==> config.mk <==
export PLATFORM = ihp-sg13g2
export DESIGN_NAME = half_adder_structural_rep
export DESIGN_NICKNAME = d
export VERILOG_FILES = /design/src/rtl/half_adder_cell.sv /design/src/rtl/half_adder_structural_rep.sv
export SDC_FILE = /design/constraint.sdc
export NUM_CORES = 1
export LEC_CHECK = 0
export BUFFER_PORTS_ARGS = -buffer_cell sg13g2_buf_2
export CORE_AREA = 17 17 80 83
export DETAILED_ROUTE_END_ITERATION = 8
export DIE_AREA = 0 0 97 100
export PLACE_DENSITY = 0.31
export SETUP_SLACK_MARGIN = 0.1
export SYNTH_ARGS = -nofsm -noshare
export SYNTH_HDL_FRONTEND = slang
export SYNTH_SLANG_ARGS = --single-unit
==> constraint.sdc <==
create_clock -name clk -period 0.8 [get_ports clk]
set_input_delay 0.16 -clock clk [delete_from_list [all_inputs] [get_ports clk]]
set_output_delay 0.16 -clock clk [all_outputs]
set_load 0.05 [all_outputs]
==> src/rtl/half_adder_cell.sv <==
// half_adder_cell: single-bit half adder built only from xor/and gate primitives.
`default_nettype none

module half_adder_cell (
  input  wire logic a,
  input  wire logic b,
  output wire logic sum,
  output wire logic carry
);

  xor u_xor (sum, a, b);
  and u_and (carry, a, b);

endmodule

`default_nettype wire

==> src/rtl/half_adder_structural_rep.sv <==
// half_adder_structural_rep: WIDTH independent structural half-adder lanes with
// zero-latency outputs plus a registered, valid-qualified copy.
`default_nettype none

module half_adder_structural_rep #(
  parameter int WIDTH = 1
) (
  input  wire logic             clk,
  input  wire logic             rst,
  input  wire logic [WIDTH-1:0] a,
  input  wire logic [WIDTH-1:0] b,
  input  wire logic             in_valid,
  output wire logic [WIDTH-1:0] sum,
  output wire logic [WIDTH-1:0] carry,
  output logic      [WIDTH-1:0] sum_q,
  output logic      [WIDTH-1:0] carry_q,
  output logic                  out_valid
);

  logic [WIDTH-1:0] sum_d;
  logic [WIDTH-1:0] carry_d;
  logic             out_valid_d;
  logic             out_valid_q;

  // Lanes share nothing, so no carry ever crosses between them.
  for (genvar i = 0; i < WIDTH; i++) begin : g_lane
    half_adder_cell u_cell (
      .a     (a[i]),
      .b     (b[i]),
      .sum   (sum[i]),
      .carry (carry[i])
    );
  end

  // Data registers only load on a valid beat; the valid flag itself tracks every cycle.
  always_comb begin
    sum_d       = sum_q;
    carry_d     = carry_q;
    out_valid_d = in_valid;
    if (in_valid) begin
      sum_d   = sum;
      carry_d = carry;
    end
  end

  always_ff @(posedge clk) begin
    if (rst) begin
      sum_q       <= '0;
      carry_q     <= '0;
      out_valid_q <= 1'b0;
    end else begin
      sum_q       <= sum_d;
      carry_q     <= carry_d;
      out_valid_q <= out_valid_d;
    end
  end

  assign out_valid = out_valid_q;

endmodule

`default_nettype wire

==> impl_summary.txt <==
----------------------------------------------------
[Outcome]
  Result of the run ... completed

[Drt]
  Routed wire per std cell ... 21.6 um
  Initial drt markers ... 3
  Detailed Routing Iterations Pass 1 ... 2
  WL final ... 605 um
  Via count of the routed design ... 112
  Detailed-route DRC error count ... 0
  Post-DRT Antenna Nets ... 0
  Detail-routed via count per cell ... 4.00

[Power]
  Share of total power in sequential cells ... 0.540
  Proportion of power drawn by combinational gates ... 0.149
  Worst IR drop on VDD ... 0.000467 V
  Power per cell area ... 1080 mW/mm2
  Sw frac ... 0.220
  Clock network power share ... 0.311
  Switching power ... 86.8 uW
  Leakage power of the design ... 0.211 uW
  Power Internal ... 308 uW

[Critical path]
  Maximum single-stage delay on the critical path ... 0.17 ns
  Arrival time of the worst setup path ... 0.51 ns
  Crit path launch type ... primary input
  CP Capture Type ... output port
  CP most frequent cell ... buf_2
  CP delay by family, top ... buffers and inverters
  Worst path required time ... 0.64 ns
  Critical Path Fanout Max ... 2
  Class of the most critical setup path ... primary input to output port
  Critical path cell sequence ... buf_2, xor2_1, buf_2
  Buffering stage count on the worst path with inverters included ... 2
  Critical path's slowest cell ... buf_2

[Layout]
  Syn-to-layout area delta ... 54.2%
  Share of layout cells above drive strength 1 ... 0.429
  Commonest cells after routing, fill and taps aside ... buf_2, nor2b_1, dfrbpq_1, tiehi
  Final antenna diode count ... 0
  Area of combinational cells with multiple inputs ... 83.5 um2
  Filler Cell Count ... 298
  Final instance area ... 367 um2
  FF/Latch Area ... 147 um2
  Commonest non-fill, non-tap cell in the layout ... buf_2
  Post-route insts no fill ... 28
  Net count, final ... 34

[GRT]
  Maximum number of pins on one net before global-route repair ... 6
  Number of antenna violations at the first check in global routing ... 0
  Metal2 track demand over resource in global routing ... 0.0320
  Via count of the first global-routing pass ... 146
  Grt peak-use layer ... Metal2
  GR Metal4 Demand/Resource ... 0
  Global route total overflow ... 0
  Routing usage on Metal3 ... 0.0160
  Tot GR Track Use ... 0.0114
  Global-route wire length before repair ... 1010 um

[Worst hold path]
  Min-delay worst type ... primary input to flip-flop

[Clocking]
  CTS H-tree depth ... 1
  Source-to-sink clock delay at the later pin of the worst-skew pair ... 0.13 ns
  Setup Fix Bufs, Post-CTS ... 0
  CTS sink cnt ... 3
  Max Root-Sink Buffers ... 2
  Reg clk slew, reported paths ... 0.03 ns
  # resized after CTS ... 0
  Root Buffer Master ... buf_2
  Hold bufs inserted after CTS ... 0
  Number of buffers added by the clock tree synthesis step ... 3
  Clock tree from TritonCTS ... built

[Die]
  Horizontal die dimension ... 97 um
  Initial Util ... 0.0630
  Area of the die ... 0.00970 mm2
  Number of top-level pins ... 10
  Number of placement rows ... 16
  Well-tap cell count ... 0
  Core region area ... 0.00377 mm2
  Die Span Y ... 100 um

[Yosys]
  Instance count of the mapped netlist ... 13
  Number of distinct library cell variants in the gate-level netlist after synthesis ... 7
  Average footprint of a synthesized cell ... 18.3 um2
  Register bit count reported by yosys ... 3
  Sequential element share of the synthesized area ... 0.618
  Cell Area, Synth ... 238 um2
  Synth warn ... 1

[Place]
  PortBufs ... 9
  Final weighted congestion in routability-driven placement ... 0.436
  Dpl cells ... 24
  Pre-CTS setup slack ... 0.126 ns
  Standard cell area after detailed placement ... 334 um2

[Timing]
  Final setup violating endpoints ... 0
  RSZ-0062 raised after global routing ... no
  Clk_skew ... 0 ns
  Tmin final ... 0.667 ns
  Total count of max-transition violations in the final report ... 0
  Post-route setup slack ... 0.133 ns
  Least-Margin Pin Slew ... 0.118 ns
  Max Clock Freq ... 1500 MHz
  Worst max-slew margin expressed relative to the limit ... 0.953
  Number of hold-slack violations in the final timing report ... 0
  Final period utilization ... 0.834
  Max-fanout violation count ... 0

[Flow run]
  Max cap viols ... 0

----------------------------------------------------
worst reg2reg max path: stages (launching register included):
cell and delay [ns]:
dfrbpq_1 0.18, nor2b_1 0.10, a21oi_1 0.04, nor2_1 0.05
layout make-up:
| cell class | instances | share of cell area |
|---|---|---|
| clock buffers | 3 | 0.0743 |
| clock inverters | 1 | 0.0149 |
| multi-input cells | 9 | 0.228 |
| flip-flops and latches | 3 | 0.401 |
| tie cells | 3 | 0.0594 |
| repair buffers | 9 | 0.223 |
cells in the mapped netlist:
cell type	instances	area, um2
a21oi_1	2	18.1
and2_1	1	9.07
dfrbpq_1	3	147
nor2_1	2	14.5
nor2b_1	3	27.2
tiehi	1	7.26
xor2_1	1	14.5
path summary, 6_finish.rpt:
kind	cells after the start	slack, ns	start	end
worst max register to register	3	0.30	sum_q	sum_q
worst min-delay path	2	0.15	rst	out_valid
worst min register to register	3	0.35	carry_q	carry_q
worst max-delay path	3	0.13	b	sum
state kept, by name, indices dropped and copies added (netlist names):
signal     cells
out_valid      1
carry_q        1
sum_q          1
power by group through the flow:
stage	Clock (uW)	Combinational (uW)	Sequential [uW]
4_1_cts	127	60.2	214
5_1_grt	146	62.9	214
3_5_place_dp	0	59.9	216
3_3_place_gp	0	60.5	215
6_report	123	58.9	213
2_1_floorplan	0	24.4	227
per-layer routing:
metal,wire (um),part of all wire
Metal2,393,0.65
Metal3,211,0.35
Metal4,0,0
Metal5,0,0
cells by family (layout without fill, tap and decap cells):
| family | after synthesis | count (layout) | share of synthesized area |
|---|---|---|---|
| AOI/OAI and AO/OA | 2 | 2 | 0.0763 |
| DFF | 3 | 3 | 0.618 |
| xor gates and xnor gates | 1 | 1 | 0.0611 |
| and+or+nand+nor | 6 | 6 | 0.214 |
| other | 1 | 3 | 0.0305 |
| buffers and inverters | 0 | 13 | 0 |
metrics by stage:
stage               total power, uW  hold WS (ns)  setup TNS, ns    util
finish                          395         0.153              0  0.0971
CTS                             401         0.153              0  0.0971
floorplan                       252         0.213        -0.0567       -
detailed placement              275         0.298              0  0.0885
global route                    423         0.138              0  0.0971
global placement                276         0.301              0  0.0885
(Power assumes the default switching activity.)
